===== src/rtl/pb_pack.sv =====
// Shared types and constants for the program loader.
package pb_pack;

  localparam int unsigned LOAD_DR_WIDTH       = 96;
  localparam int unsigned globalAddress_width = 32;
  localparam int unsigned data_width          = 32;

  localparam logic [1:0] ERR_NONE     = 2'b00;
  localparam logic [1:0] ERR_OVERFLOW = 2'b01;
  localparam logic [1:0] ERR_RANGE    = 2'b10;
  localparam logic [1:0] ERR_VERIFY   = 2'b11;

  typedef enum logic [2:0] {
    StIdle,
    StWrite,
    StRead,
    StRwait,
    StCheck
  } loader_state_t;

endpackage


===== src/rtl/pb_sync_fifo.sv =====
// Synchronous FIFO with a show-ahead head entry; pushes while full and pops while empty
// are ignored.
module pb_sync_fifo #(
  parameter int unsigned WIDTH = 96,
  parameter int unsigned DEPTH = 4
) (
  input  logic             clk_i,
  input  logic             rst_i,
  input  logic             push_i,
  input  logic [WIDTH-1:0] wdata_i,
  input  logic             pop_i,
  output logic [WIDTH-1:0] rdata_o,
  output logic             full_o,
  output logic             empty_o
);

  localparam int unsigned PtrW = (DEPTH > 1) ? $clog2(DEPTH) : 1;

  logic [WIDTH-1:0] mem_q [DEPTH];
  logic [PtrW-1:0]  wptr_q, wptr_d, rptr_q, rptr_d;
  logic [PtrW:0]    count_q, count_d;
  logic             push_ok, pop_ok;

  assign full_o  = (count_q == (PtrW+1)'(DEPTH));
  assign empty_o = (count_q == '0);
  assign push_ok = push_i & ~full_o;
  assign pop_ok  = pop_i & ~empty_o;
  assign rdata_o = mem_q[rptr_q];

  // Pointer/count next state; DEPTH is a power of two so pointers wrap naturally.
  always_comb begin
    wptr_d  = wptr_q;
    rptr_d  = rptr_q;
    count_d = count_q;
    if (push_ok) wptr_d = wptr_q + 1'b1;
    if (pop_ok)  rptr_d = rptr_q + 1'b1;
    case ({push_ok, pop_ok})
      2'b10:   count_d = count_q + 1'b1;
      2'b01:   count_d = count_q - 1'b1;
      default: count_d = count_q;
    endcase
  end

  // Pointer and occupancy registers.
  always_ff @(posedge clk_i) begin
    if (rst_i) begin
      wptr_q  <= '0;
      rptr_q  <= '0;
      count_q <= '0;
    end else begin
      wptr_q  <= wptr_d;
      rptr_q  <= rptr_d;
      count_q <= count_d;
    end
  end

  // Storage; contents are don't-care while the slot is unoccupied.
  always_ff @(posedge clk_i) begin
    if (push_ok) mem_q[wptr_q] <= wdata_i;
  end

endmodule


===== src/rtl/pb_prog_loader.sv =====
// Queues TAP LOAD_PROGRAM DR updates and writes them to instruction memory, optionally
// reading each word back to verify it. Holds the core halted while loading.
module pb_prog_loader
  import pb_pack::*;
#(
  parameter int unsigned FIFO_DEPTH = 4,
  parameter int unsigned MEM_WORDS  = 1024,
  parameter int unsigned VERIFY     = 1
) (
  input  logic                           clk_i,
  input  logic                           rst_i,
  input  logic                           load_en_i,
  input  logic                           upd_valid_i,
  input  logic [LOAD_DR_WIDTH-1:0]       upd_data_i,
  output logic                           mem_req_o,
  output logic                           mem_we_o,
  output logic [globalAddress_width-1:0] mem_addr_o,
  output logic [data_width-1:0]          mem_wdata_o,
  input  logic                           mem_gnt_i,
  input  logic                           mem_rvalid_i,
  input  logic [data_width-1:0]          mem_rdata_i,
  output logic                           core_halt_o,
  output logic                           busy_o,
  output logic                           done_o,
  output logic                           err_o,
  output logic [1:0]                     err_code_o,
  output logic [15:0]                    wr_count_o
);

  loader_state_t            state_q, state_d;
  logic [data_width-1:0]    rdata_q, rdata_d;
  logic                     err_q, err_d;
  logic [1:0]               err_code_q, err_code_d;
  logic [15:0]              wr_count_q, wr_count_d;
  logic                     load_en_q;
  logic                     halt_q, halt_d;
  logic                     done_q, done_d;

  logic                     push_req, pop;
  logic                     fifo_full, fifo_empty;
  logic [LOAD_DR_WIDTH-1:0] head;
  logic [63:0]              head_addr;
  logic [data_width-1:0]    head_data;
  logic                     addr_oor;
  logic                     wr_inc, rng_err, chk_err, ovf_err, load_rise;

  assign push_req  = upd_valid_i & load_en_i;
  assign head_addr = head[63:0];
  assign head_data = head[95:64];
  assign addr_oor  = (head_addr >= 64'(MEM_WORDS));
  assign ovf_err   = push_req & fifo_full;
  assign load_rise = load_en_i & ~load_en_q;

  pb_sync_fifo #(
    .WIDTH (LOAD_DR_WIDTH),
    .DEPTH (FIFO_DEPTH)
  ) u_fifo (
    .clk_i   (clk_i),
    .rst_i   (rst_i),
    .push_i  (push_req),
    .wdata_i (upd_data_i),
    .pop_i   (pop),
    .rdata_o (head),
    .full_o  (fifo_full),
    .empty_o (fifo_empty)
  );

  // Request fields come straight from the held head entry, so they are stable until gnt.
  assign mem_addr_o  = head_addr[globalAddress_width-1:0];
  assign mem_wdata_o = head_data;

  // FSM next state and memory request; the head is popped only once its entry completes.
  always_comb begin
    state_d   = state_q;
    rdata_d   = rdata_q;
    mem_req_o = 1'b0;
    mem_we_o  = 1'b0;
    pop       = 1'b0;
    wr_inc    = 1'b0;
    rng_err   = 1'b0;
    chk_err   = 1'b0;
    case (state_q)
      StIdle: begin
        if (!fifo_empty) begin
          if (addr_oor) begin
            pop     = 1'b1;
            rng_err = 1'b1;
          end else begin
            state_d = StWrite;
          end
        end
      end
      StWrite: begin
        mem_req_o = 1'b1;
        mem_we_o  = 1'b1;
        if (mem_gnt_i) begin
          wr_inc = 1'b1;
          if (VERIFY != 0) begin
            state_d = StRead;
          end else begin
            pop     = 1'b1;
            state_d = StIdle;
          end
        end
      end
      StRead: begin
        mem_req_o = 1'b1;
        if (mem_gnt_i) state_d = StRwait;
      end
      // Read data is expected no earlier than the cycle after the read grant.
      StRwait: begin
        if (mem_rvalid_i) begin
          rdata_d = mem_rdata_i;
          state_d = StCheck;
        end
      end
      StCheck: begin
        pop     = 1'b1;
        chk_err = (rdata_q != head_data);
        state_d = StIdle;
      end
      default: state_d = StIdle;
    endcase
  end

  // Sticky first-error capture, write counter and halt/done generation.
  always_comb begin
    err_d      = err_q;
    err_code_d = err_code_q;
    wr_count_d = wr_count_q;
    if (load_rise) begin
      err_d      = 1'b0;
      err_code_d = ERR_NONE;
      wr_count_d = '0;
    end
    if (!err_d) begin
      if (ovf_err) begin
        err_d      = 1'b1;
        err_code_d = ERR_OVERFLOW;
      end else if (rng_err) begin
        err_d      = 1'b1;
        err_code_d = ERR_RANGE;
      end else if (chk_err) begin
        err_d      = 1'b1;
        err_code_d = ERR_VERIFY;
      end
    end
    if (wr_inc && (wr_count_d != 16'hFFFF)) wr_count_d = wr_count_d + 16'd1;
    halt_d = load_en_i | busy_o;
    done_d = halt_q & ~halt_d;
  end

  assign busy_o = ~fifo_empty | (state_q != StIdle);

  // State registers; reset abandons any in-flight transaction.
  always_ff @(posedge clk_i) begin
    if (rst_i) begin
      state_q    <= StIdle;
      rdata_q    <= '0;
      err_q      <= 1'b0;
      err_code_q <= ERR_NONE;
      wr_count_q <= '0;
      load_en_q  <= 1'b0;
      halt_q     <= 1'b1;
      done_q     <= 1'b0;
    end else begin
      state_q    <= state_d;
      rdata_q    <= rdata_d;
      err_q      <= err_d;
      err_code_q <= err_code_d;
      wr_count_q <= wr_count_d;
      load_en_q  <= load_en_i;
      halt_q     <= halt_d;
      done_q     <= done_d;
    end
  end

  assign core_halt_o = halt_q;
  assign done_o      = done_q;
  assign err_o       = err_q;
  assign err_code_o  = err_code_q;
  assign wr_count_o  = wr_count_q;

endmodule


===== config.mk =====
export PLATFORM = ihp-sg13g2
export DESIGN_NAME = pb_prog_loader
export DESIGN_NICKNAME = d
export VERILOG_FILES = /design/src/rtl/pb_pack.sv /design/src/rtl/pb_sync_fifo.sv /design/src/rtl/pb_prog_loader.sv
export SDC_FILE = /design/constraint.sdc
export NUM_CORES = 1
export LEC_CHECK = 0
export BUFFER_PORTS_ARGS = -buffer_cell sg13g2_buf_2
export CAP_MARGIN = 20
export CORE_UTILIZATION = 64
export CTS_BUF_LIST = sg13g2_buf_4 sg13g2_buf_8
export CTS_CLUSTER_SIZE = 6
export DETAILED_ROUTE_END_ITERATION = 10
export PLACE_DENSITY = 0.94
export SYNTH_ARGS = -nofsm -noshare
export SYNTH_HDL_FRONTEND = slang
export SYNTH_HIERARCHICAL = 1
export SYNTH_SLANG_ARGS = --single-unit

===== constraint.sdc =====
create_clock -name clk_i -period 5.3 [get_ports clk_i]
set_input_delay 1.06 -clock clk_i [delete_from_list [all_inputs] [get_ports clk_i]]
set_output_delay 1.06 -clock clk_i [all_outputs]
set_load 0.005 [all_outputs]

==> results.toml, run 1 <==
[route]
drtIter0Drc = 663
routed_via_density = 6.09
metal3_length_mm = 30.9
wl_metal4_mm = 2.19
num_vias = 13100
top_layer_used = "Metal4"
detail_route.wl_per_cell_um = 34.1
drtPass1Iterations = 4
drc = 0
routed_wl_mm = 73.4
detail-route-antenna-nets = 0
routedLengthmetal2_mm = 40.4

[clocking]
cts_hold_buf = 0
cts_resized = 0
cts_sinks = 450
htreeDepth = 4
clock_path_buffers = 3
cts_tree = "built"
cts_buffers = 92
root_buffer = "buf_8"
cts.clk_slew.worst_paths_ns = 0.03
clkLatencyLatePin_ns = 0.34
cts_setup_buffers = 0

[synth]
synth_area_sq_um = 37300
ys.warnings.count = 4
synth_xor_area_frac = 0.0144
yosysUniqueCellTypes = 35
synth.area.mux_share = 0.289
syn_inst = 1358
synth-seq-area-share = 0.590
postSynthAreaPerCell_sq_um = 27.5
synth_simple_gate_area_share = 0.0505
synth_comb_area_leader = "multiplexers"
synth_compound_area_frac = 0.0190
synth_seq_cells = 450

[placed_design]
place_ws_ns = 2.08
place_inst = 2054
place_congestion = 0.531
dp_hpwl_mm = 54.3
io_buffer_count = 221
placed_area_sq_um = 42200

[sta]
finalHoldViolations = 0
timing.final.ws_setup_ns = 1.86
period_minus_slack_ns = 3.44
max_freq_ghz = 0.291
fin_skew_ns = 0.00910
final.setup.tns_ns = 0
fin_crit_sh = 0.649
finalMaxSlewViolations = 0
timing.hold.ws_ns = 0.279
rsz0062_at_grt = "false"
tightest_slew_ns = 0.630
setup_violations = 0
drv_fanout = 1
maxSlewHeadroom = 0.749

[finish]
layout.cells.non_filler = 2151
nets = 2282
final_core_util = 0.775
diodes = 0
syn2layout_area_growth_pct = 19.1
drive_gt1_frac = 0.175
fin_area_sq_um = 44500

[power]
vdd_drop_max_uv = 1910
switching_power_mw = 1.50
power.total_mw = 8.77
switching_share = 0.171
clock_power_share = 0.257
total_leakage_power_nw = 1150
pwr-share-seq = 0.644
power_density_nw_per_um2 = 197
p_int_mw = 7.27
p_comb_frac = 0.100

[global_route]
grt_pass1_vias = 14200
grt_max_degree = 17
grt_overflow = 0
grt_first_pass_wirelength_mm = 111
grt_antenna_before_repair = 0
globalRouteTotalUtil = 0.124

[setup_path]
slowest_stage = "buf_1"
crit_path_frequent_cell = "buf_2"
arrival_ns = 2.38
crit_path_end_kind = "output pin"
path_buf_inv = 5
crit_type = "flop to output pin"
crit_chain = "buf_2 -> buf_2 -> buf_1 -> buf_1 -> mux4_1 -> buf_2"
crit_fanout = 8
worstSetupStartpointType = "flop"
required_ns = 4.24
critPathTopFamily = "buffers and inverters"
critPathMaxStageDelay_ns = 0.43

[die]
die_h_um = 277
tap_cells = 0
start_util = 0.651
pin_count = 222
fp.coreArea_sq_um = 57400
die_w_um = 277
die-area_sq_um = 76500
row_count = 63

[outcome]
run_status = "finished, violations left"
violations = "fanout limit"

[run]
drv_cap = 0

[worst_hold_path]
min_from = "core_halt_o$_SDFF_PP1_"
hp-class = "flop to flop"
[cells by family (layout without fill, tap and decap cells)]
logic type,after synthesis,in the layout
multiplexers,485,485
flip-flops,450,450
AND/OR/NAND/NOR,204,204
buffers and inverters,104,449
AO/OA/AOI/OAI,76,76
XOR/XNOR,37,37
other,2,450
[worst paths after layout]
kind	endpoint	slack, ns	depth (start not counted)
max	mem_wdata_o[28]	1.86	6
min	done_o$_SDFF_PP0_	0.28	2
max reg2reg	u_fifo/count_q[2]$_SDFFE_PP0P_	2.10	12
min reg2reg	done_o$_SDFF_PP0_	0.28	2
[per-layer routing]
layer   track usage  vias up
Metal1            -     6601
Metal2        0.320     6211
Metal3        0.187      295
Metal4      0.00434        0
Metal5            0        -
[cell usage after synthesis, drive strengths merged]
| library cell | instances | share of area |
|---|---|---|
| nand3b | 2 | 0.00068 |
| xor2 | 33 | 0.013 |
| buf | 90 | 0.034 |
| or3 | 13 | 0.0048 |
| nor2b | 9 | 0.0023 |
| nand3 | 10 | 0.0024 |
| nand4 | 9 | 0.0026 |
| nor2 | 20 | 0.0039 |
| and2 | 10 | 0.0024 |
| mux2 | 389 | 0.19 |
| nand2b | 8 | 0.0021 |
| tiehi | 2 | 0.00039 |
| a221oi | 4 | 0.0016 |
| and4 | 4 | 0.0016 |
| inv | 14 | 0.0020 |
| xnor2 | 4 | 0.0016 |
| o21ai | 17 | 0.0041 |
| nor4 | 25 | 0.0076 |
| dfrbpq | 450 | 0.59 |
| and3 | 7 | 0.0024 |
| nor3 | 8 | 0.0019 |
| or4 | 2 | 0.00078 |
| nand2 | 75 | 0.015 |
| or2 | 2 | 0.00049 |
| a21oi | 55 | 0.013 |
| mux4 | 96 | 0.098 |
[area by class of cell]
cell class,instances,area (sq um)
tie,450,3270
fill,1971,12900
timing repair buffer,338,2860
inverter,14,76.2
clock buffer,97,2290
multi-input combinational,802,13900
sequential,450,22000
[flip-flops by register name, summed over array words and instances (netlist names), named ones only]
register and flops:
err_o 1, u_fifo/count_q 3, u_fifo/wptr_q 2, done_o 1
err_code_o 2, rdata_q 32, state_q 3, core_halt_o 1
u_fifo/rptr_q 2, load_en_q 1, wr_count_o 16, u_fifo/mem_q 384
[power by group through the flow]
stage | logic (mW) | clock network, mW | registers, mW
final | 0.873 | 2.25 | 5.64
after global routing | 0.942 | 2.39 | 5.68
after CTS | 0.864 | 2.26 | 5.64
after detailed placement | 0.841 | 0 | 5.67
after global placement | 0.808 | 0 | 5.63
after floorplan | 0.596 | 0 | 5.57
[worst reg2reg max path: stages (launching register included)]
cell      delay, ns
dfrbpq_1       0.34
buf_1          0.36
buf_1          0.45
mux4_1         0.37
nor4_1         0.28
nand4_1        0.25
or4_1          0.36
a21oi_1        0.10
inv_1          0.12
nor2b_1        0.11
and2_1         0.15
nor2_1         0.05
nor4_1         0.13
[cells in the final DEF, fill, tap and decap left out, types with 2 or more instances in the layout]
master / count
inv_1: 14
nor2b_1: 8
xnor2_1: 4
o21ai_1: 17
mux2_2: 46
nand2_1: 75
a221oi_1: 4
buf_1: 115
nand3b_1: 2
or3_1: 6
nand4_1: 9
dfrbpq_1: 450
nor2_1: 20
nand2b_1: 7
and3_1: 7
or4_1: 2
buf_8: 97
nand3_1: 10
buf_2: 223
xor2_1: 33
tiehi: 450
nor4_1: 24
and2_1: 10
mux2_1: 343
a21oi_1: 55
mux4_1: 96
nor3_1: 8
or3_2: 7
and4_1: 4
or2_1: 2
(Power assumes the default switching activity.)
==> run 2, diff against run 1 <==
--- a/config.mk
+++ b/config.mk
@@ -5,13 +5,14 @@
 export SDC_FILE = /design/constraint.sdc
 export NUM_CORES = 1
 export LEC_CHECK = 0
+export ABC_AREA = 1
 export BUFFER_PORTS_ARGS = -buffer_cell sg13g2_buf_2
 export CAP_MARGIN = 20
-export CORE_UTILIZATION = 64
+export CORE_UTILIZATION = 60
 export CTS_BUF_LIST = sg13g2_buf_4 sg13g2_buf_8
 export CTS_CLUSTER_SIZE = 6
 export DETAILED_ROUTE_END_ITERATION = 10
-export PLACE_DENSITY = 0.94
+export PLACE_DENSITY = 0.89
 export SYNTH_ARGS = -nofsm -noshare
 export SYNTH_HDL_FRONTEND = slang
 export SYNTH_HIERARCHICAL = 1
==> constraint.sdc (replaced) <==
create_clock -name clk_i -period 3.52 [get_ports clk_i]
set_input_delay 0.704 -clock clk_i [delete_from_list [all_inputs] [get_ports clk_i]]
set_output_delay 0.704 -clock clk_i [all_outputs]
set_load 0.005 [all_outputs]
==> run 2 against run 1 <==
The flow still finishes with violations (fanout limit). Area after synthesis rose by 3.7%. Synthesized cell count rose by 76%. Clock skew rose by 0.00071 ns. First-iteration DRC count rose by 91%. Sequential share of layout area fell by 1.5 points. Setup slack got worse by 1.2 ns. Design area rose by 3.2%. Die area rose by 9.2%.
==> results.toml, run 2 <==
[power]
power.total_mw = 14.4
total_leakage_power_nw = 1370
p_comb_frac = 0.180
power_density_nw_per_um2 = 314
clock_power_share = 0.233
switching_power_mw = 3.33
pwr-share-seq = 0.586
p_int_mw = 11.1
switching_share = 0.232
vdd_drop_max_uv = 8200

[synth]
synth-seq-area-share = 0.569
yosysUniqueCellTypes = 31
synth_area_sq_um = 38700
yosys.area.top_type = "dfrbpq_1"
ys_top_cells_by_area = "dfrbpq_1 57%, nand2_1 12%, o21ai_1 9.9%"
post-synth-top-count-cell = "nand2_1"
synth_seq_cells = 450
ys.warnings.count = 4
postSynthAreaPerCell_sq_um = 16.2
yosys-top-cells-count = "638 x nand2_1, 450 x dfrbpq_1, 423 x o21ai_1"
synth-main-ff-cell = "dfrbpq_1"
syn_inst = 2386
yosys.area.top_type_share = 0.569

[die]
tap_cells = 0
start_util = 0.612
die-area_sq_um = 83500
fp.coreArea_sq_um = 63200
row_count = 66
die_h_um = 289
die_w_um = 289
pin_count = 222

[global_route]
grt_antenna_before_repair = 0
globalRouteTotalUtil = 0.124
grt_max_degree = 17
grt_first_pass_wirelength_mm = 125
grt_overflow = 0
grt_pass1_vias = 18600

[finish]
drive_gt1_frac = 0.107
fin_area_sq_um = 45900
layout_common_cells = "638 x nand2_1, 450 x dfrbpq_1, 450 x tiehi, 423 x o21ai_1, 237 x buf_1"
largest_register_ff_count = 384
layout_commonest_cell = "nand2_1"
top_register = "u_fifo/mem_q"
syn2layout_area_growth_pct = 18.5
diodes = 0
nets = 3357

[setup_path]
crit_fanout = 8
path_buf_inv = 8
arrival_ns = 2.20
crit_path_end_kind = "output pin"
required_ns = 2.82
slowest_stage = "dfrbpq_1"
critPathTopFamily = "buffers and inverters"
crit_path_frequent_cell = "buf_1"
crit_type = "flop to output pin"
r2r_cells = 19
ff2ff_setup_slack_ns = 0.66
worstSetupStartpointType = "flop"
crit_chain = "buf_1 -> buf_1 -> buf_1 -> buf_1 -> buf_1 -> buf_1 -> buf_1 -> a21oi_1 -> a22oi_1 -> buf_2"
critPathMaxStageDelay_ns = 0.24

[clocking]
cts_setup_buffers = 0
cts.clk_slew.worst_paths_ns = 0.03
cts_hold_buf = 0
htreeDepth = 4
clock_path_buffers = 3
cts_sinks = 450
clkLatencyLatePin_ns = 0.35
cts_buffers = 92
cts_tree = "built"
root_buffer = "buf_8"
cts_resized = 0

[run]
drv_cap = 0

[route]
drc = 0
drtIter0Drc = 1264
routed_via_density = 5.90
detail-route-antenna-nets = 0
routed_wl_mm = 80.7
detail_route.wl_per_cell_um = 25.0
drtPass1Iterations = 5
num_vias = 19000

[sta]
drv_fanout = 1
rsz0062_at_grt = "false"
maxSlewHeadroom = 0.787
final.setup.tns_ns = 0
max_freq_ghz = 0.345
setup_violations = 0
fin_skew_ns = 0.00981
finalMaxSlewViolations = 0
finalHoldViolations = 0
period_minus_slack_ns = 2.90
tightest_slew_ns = 0.534
fin_crit_sh = 0.824
timing.final.ws_setup_ns = 0.620

[placed_design]
place_congestion = 0.580
place_ws_ns = 0.727
io_buffer_count = 221
placed_area_sq_um = 43600
dp_hpwl_mm = 63.5

[worst_hold_path]
hp-class = "flop to flop"
holdPathStages = 1
min_to = "done_o$_SDFF_PP0_"
min_from = "core_halt_o$_SDFF_PP1_"

[outcome]
violations = "fanout limit"
run_status = "finished, violations left"
==> run 2: changes by cell type in the layout (fill, tap and decap cells not counted), sizes merged, moves of 24 or more <==
| cell | before | now |
|---|---|---|
| a21oi | 55 | 236 |
| a22oi | 0 | 105 |
| buf | 435 | 559 |
| inv | 14 | 181 |
| mux2 | 389 | 0 |
| mux4 | 96 | 0 |
| nand2 | 75 | 645 |
| nor2 | 20 | 78 |
| nor4 | 25 | 1 |
| o21ai | 17 | 423 |
==> run 2: cells by family (layout without fill, tap and decap cells) <==
group,Yosys count,after routing,synth area share
buf+inv,348,740,0.0814
flops,450,450,0.569
xor+xnor,28,28,0.0105
simple gates,794,794,0.154
other cells,2,450,0.000375
compound gates,764,764,0.184
==> run 2: area by class of cell <==
cell class,instances,area (sq um)
sequential,450,22000
multi-input combinational,1586,13500
tie,450,3270
fill,2791,17400
clock buffer,97,2290
timing repair buffer,462,3760
inverter,181,1000
==> run 2: metrics by stage <==
| step | util | std cells | hold slack (ns) |
|---|---|---|---|
| after global placement | 0.689 | 3129 | 0.266 |
| after global routing | 0.726 | 3226 | 0.297 |
| final | 0.726 | 3226 | 0.284 |
| after CTS | 0.726 | 3226 | 0.281 |
| after detailed placement | 0.689 | 3129 | 0.271 |
| after floorplan | - | 2834 | 0.264 |
==> run 2: worst max-delay path by stage <==
stage / startpoint / end / slack (ns) / cells past startpoint
floorplan: flop / u_fifo/count_q[0]$_SDFFE_PP0P_ / 1.89 / 17
global placement: flop / flop / 0.90 / 19
detailed placement: flop / u_fifo/count_q[0]$_SDFFE_PP0P_ / 0.73 / 18
CTS: flop / mem_wdata_o[2] / 0.64 / 9
global route: flop / flop / 0.38 / 19
finish: flop / mem_wdata_o[5] / 0.62 / 10
==> run 2: per-layer routing <==
metal   GRT usage  share of wire  vias to the layer above  wire (um)
Metal5          0        0.00011                        -          9
Metal2      0.318           0.52                     8670      41900
Metal3      0.183           0.42                      850      33500
Metal1          -              -                     9499          -
Metal4    0.00818          0.065                        4       5220
==> run 2: power groups by stage <==
stage                     combinational (mW)  sequential (mW)  clock (mW)
after floorplan                         1.57             8.35           0
after global placement                  2.42             8.45           0
after detailed placement                2.54             8.49           0
after CTS                               2.57             8.44        3.37
after global routing                    2.89             8.50        3.56
final                                   2.59             8.44        3.36
==> run 2: worst register-to-register path: stages (launching register included) <==
cell	delay (ns)
dfrbpq_1	0.29
inv_1	0.22
buf_1	0.20
buf_1	0.19
buf_1	0.19
a21oi_1	0.11
a22oi_1	0.11
nor2_1	0.11
nand2_1	0.07
nor2_1	0.09
nand3_1	0.09
nor2_1	0.11
nand2_1	0.21
nand3b_1	0.13
nand2b_1	0.12
nand2_2	0.12
nor2_1	0.08
inv_1	0.07
nor2b_1	0.06
nor3_1	0.14
==> run 3, diff against run 2 <==
--- a/config.mk
+++ b/config.mk
@@ -5,14 +5,14 @@
 export SDC_FILE = /design/constraint.sdc
 export NUM_CORES = 1
 export LEC_CHECK = 0
-export ABC_AREA = 1
+export ABC_AREA = 0
 export BUFFER_PORTS_ARGS = -buffer_cell sg13g2_buf_2
 export CAP_MARGIN = 20
-export CORE_UTILIZATION = 60
+export CORE_UTILIZATION = 54
 export CTS_BUF_LIST = sg13g2_buf_4 sg13g2_buf_8
 export CTS_CLUSTER_SIZE = 6
 export DETAILED_ROUTE_END_ITERATION = 10
-export PLACE_DENSITY = 0.89
+export PLACE_DENSITY = 0.85
 export SYNTH_ARGS = -nofsm -noshare
 export SYNTH_HDL_FRONTEND = slang
 export SYNTH_HIERARCHICAL = 1
==> constraint.sdc (replaced) <==
create_clock -name clk_i -period 2.57 [get_ports clk_i]
set_input_delay 0.514 -clock clk_i [delete_from_list [all_inputs] [get_ports clk_i]]
set_output_delay 0.514 -clock clk_i [all_outputs]
set_load 0.005 [all_outputs]
==> run 3 against run 2 <==
The run still ends with fanout limit unresolved. Via count shrank 33%. Global-route usage shrank 2.1 points. Clock skew fell by 0.0013 ns. Sequential power is 37% higher. Die area rose by 6.3%. Routed wire length decreased by 13%. Design area is 1.9% lower. Setup slack worse by 0.43 ns. Flip-flop and latch count is the same. Non-clock buffer count decreased by 100.
==> results.toml, run 3 (synthesis results as in run 1) <==
[die]
start_util = 0.545
fp.coreArea_sq_um = 68500
die_w_um = 298
row_count = 69
tap_cells = 0
die_h_um = 298
die-area_sq_um = 88800
pin_count = 222

[global_route]
grt_pass1_vias = 14100
globalRouteTotalUtil = 0.103
grt_overflow = 0
grt_antenna_before_repair = 0
grt_max_degree = 17
grt_first_pass_wirelength_mm = 107

[finish]
top_register = "u_fifo/mem_q"
layout_common_cells = "450 x tiehi, 449 x dfrbpq_1, 343 x mux2_1, 244 x buf_2, 112 x buf_8"
syn2layout_area_growth_pct = 20.5
fin_area_sq_um = 45000
layout.cells.non_filler = 2175
final_core_util = 0.657
drive_gt1_frac = 0.194
diodes = 0
nets = 2306
largest_register_ff_count = 384
layout_commonest_cell = "tiehi"
fillers = 2933

[power]
p_int_mw = 15.0
switching_power_mw = 3.00
clock_power_share = 0.257
power.total_mw = 18.0
p_comb_frac = 0.099
total_leakage_power_nw = 1800
pwr-share-seq = 0.644
switching_share = 0.167
vdd_drop_max_uv = 5230
power_density_nw_per_um2 = 400

[sta]
rsz0062_at_grt = "false"
setup_violations = 0
final.setup.tns_ns = 0
fin_skew_ns = 0.00855
fin_crit_sh = 0.924
finalHoldViolations = 0
max_freq_ghz = 0.421
drv_fanout = 1
timing.hold.ws_ns = 0.273
tightest_slew_ns = 0.334
timing.final.ws_setup_ns = 0.195
maxSlewHeadroom = 0.867
period_minus_slack_ns = 2.38
finalMaxSlewViolations = 0

[setup_path]
worstSetupStartpointType = "flop"
crit_type = "flop to flop"
crit_chain = "buf_8 -> buf_8 -> buf_2 -> mux4_1 -> nor4_1 -> nand4_1 -> or4_1 -> a21oi_1 -> inv_1 -> nor2b_1 -> and2_1 -> nor2_1 -> nor4_1"
required_ns = 2.76
critPathMaxStageDelay_ns = 0.31
arrival_ns = 2.56
slowest_stage = "nor4_1"
crit_path_end_kind = "flop"
crit_fanout = 8

[placed_design]
place_congestion = 0.522
io_buffer_count = 221
place_ws_ns = 0.0440
dp_hpwl_mm = 54.3
placed_area_sq_um = 42700
place_inst = 2078

[route]
drc = 0
detail-route-antenna-nets = 0
drtIter0Drc = 538
num_vias = 12800
drtPass1Iterations = 5
detail_route.wl_per_cell_um = 32.2
routed_via_density = 5.88
routed_wl_mm = 70.0

[clocking]
cts_tree = "built"
cts_sinks = 450
cts.clk_slew.worst_paths_ns = 0.03
root_buffer = "buf_8"
clock_path_buffers = 3
cts_setup_buffers = 0
cts_buffers = 92
clkLatencyLatePin_ns = 0.34
htreeDepth = 4
cts_hold_buf = 0
cts_resized = 1

[outcome]
violations = "fanout limit"
run_status = "finished, violations left"

[worst_hold_path]
hp-class = "flop to flop"

[run]
drv_cap = 0
## run 3: cell count changes in the layout (fill, tap and decap cells not counted), sizes merged, moves of 105 or more
cell / previous run / this run
nand2: 645 / 75
o21ai: 423 / 17
mux2: 0 / 389
a21oi: 236 / 55
inv: 181 / 14
a22oi: 105 / 0
## run 3: layout make-up
cell class              instances  area [sq um]  area share
repair buffers                362          3340      0.0743
inverters                      14          76.2     0.00169
flip-flops and latches        450         22000       0.490
clock buffers                  97          2290      0.0508
tie cells                     450          3270      0.0726
multi-input cells             802         14000       0.311
## run 3: worst paths after layout
path                               start                              to  slack [ns]  depth (start not counted)
setup / recovery                    flop  u_fifo/count_q[2]$_SDFFE_PP0P_        0.19                         13
hold / removal    core_halt_o$_SDFF_PP1_               done_o$_SDFF_PP0_        0.27                          2
setup reg to reg                    flop  u_fifo/count_q[2]$_SDFFE_PP0P_        0.19                         13
hold reg to reg   core_halt_o$_SDFF_PP1_               done_o$_SDFF_PP0_        0.27                          2
## run 3: layer usage
metal   wire, um  vias up  GRT usage  part of all wire
Metal1         -     6638          -                 -
Metal2     37800     5950      0.254              0.54
Metal3     30500      211      0.163              0.44
Metal4      1730        0    0.00327             0.025
Metal5         0        -          0                 0
## run 3: power groups by stage
stage	Clock (mW)	Combinational, mW	Sequential, mW
6_report	4.63	1.78	11.6
3_5_place_dp	0	1.75	11.7
4_1_cts	4.65	1.77	11.6
2_1_floorplan	0	1.23	11.5
3_3_place_gp	0	1.70	11.6
5_1_grt	4.94	1.94	11.7
## run 3: critical path, delay by kind of cell, from the launching register on
kind | cells | cell delay [ns]
buffers and inverters | 4 | 0.45
AO/OA/AOI/OAI | 1 | 0.09
multiplexers | 1 | 0.16
AND/OR/NAND/NOR | 7 | 1.24
flip-flops | 1 | 0.29
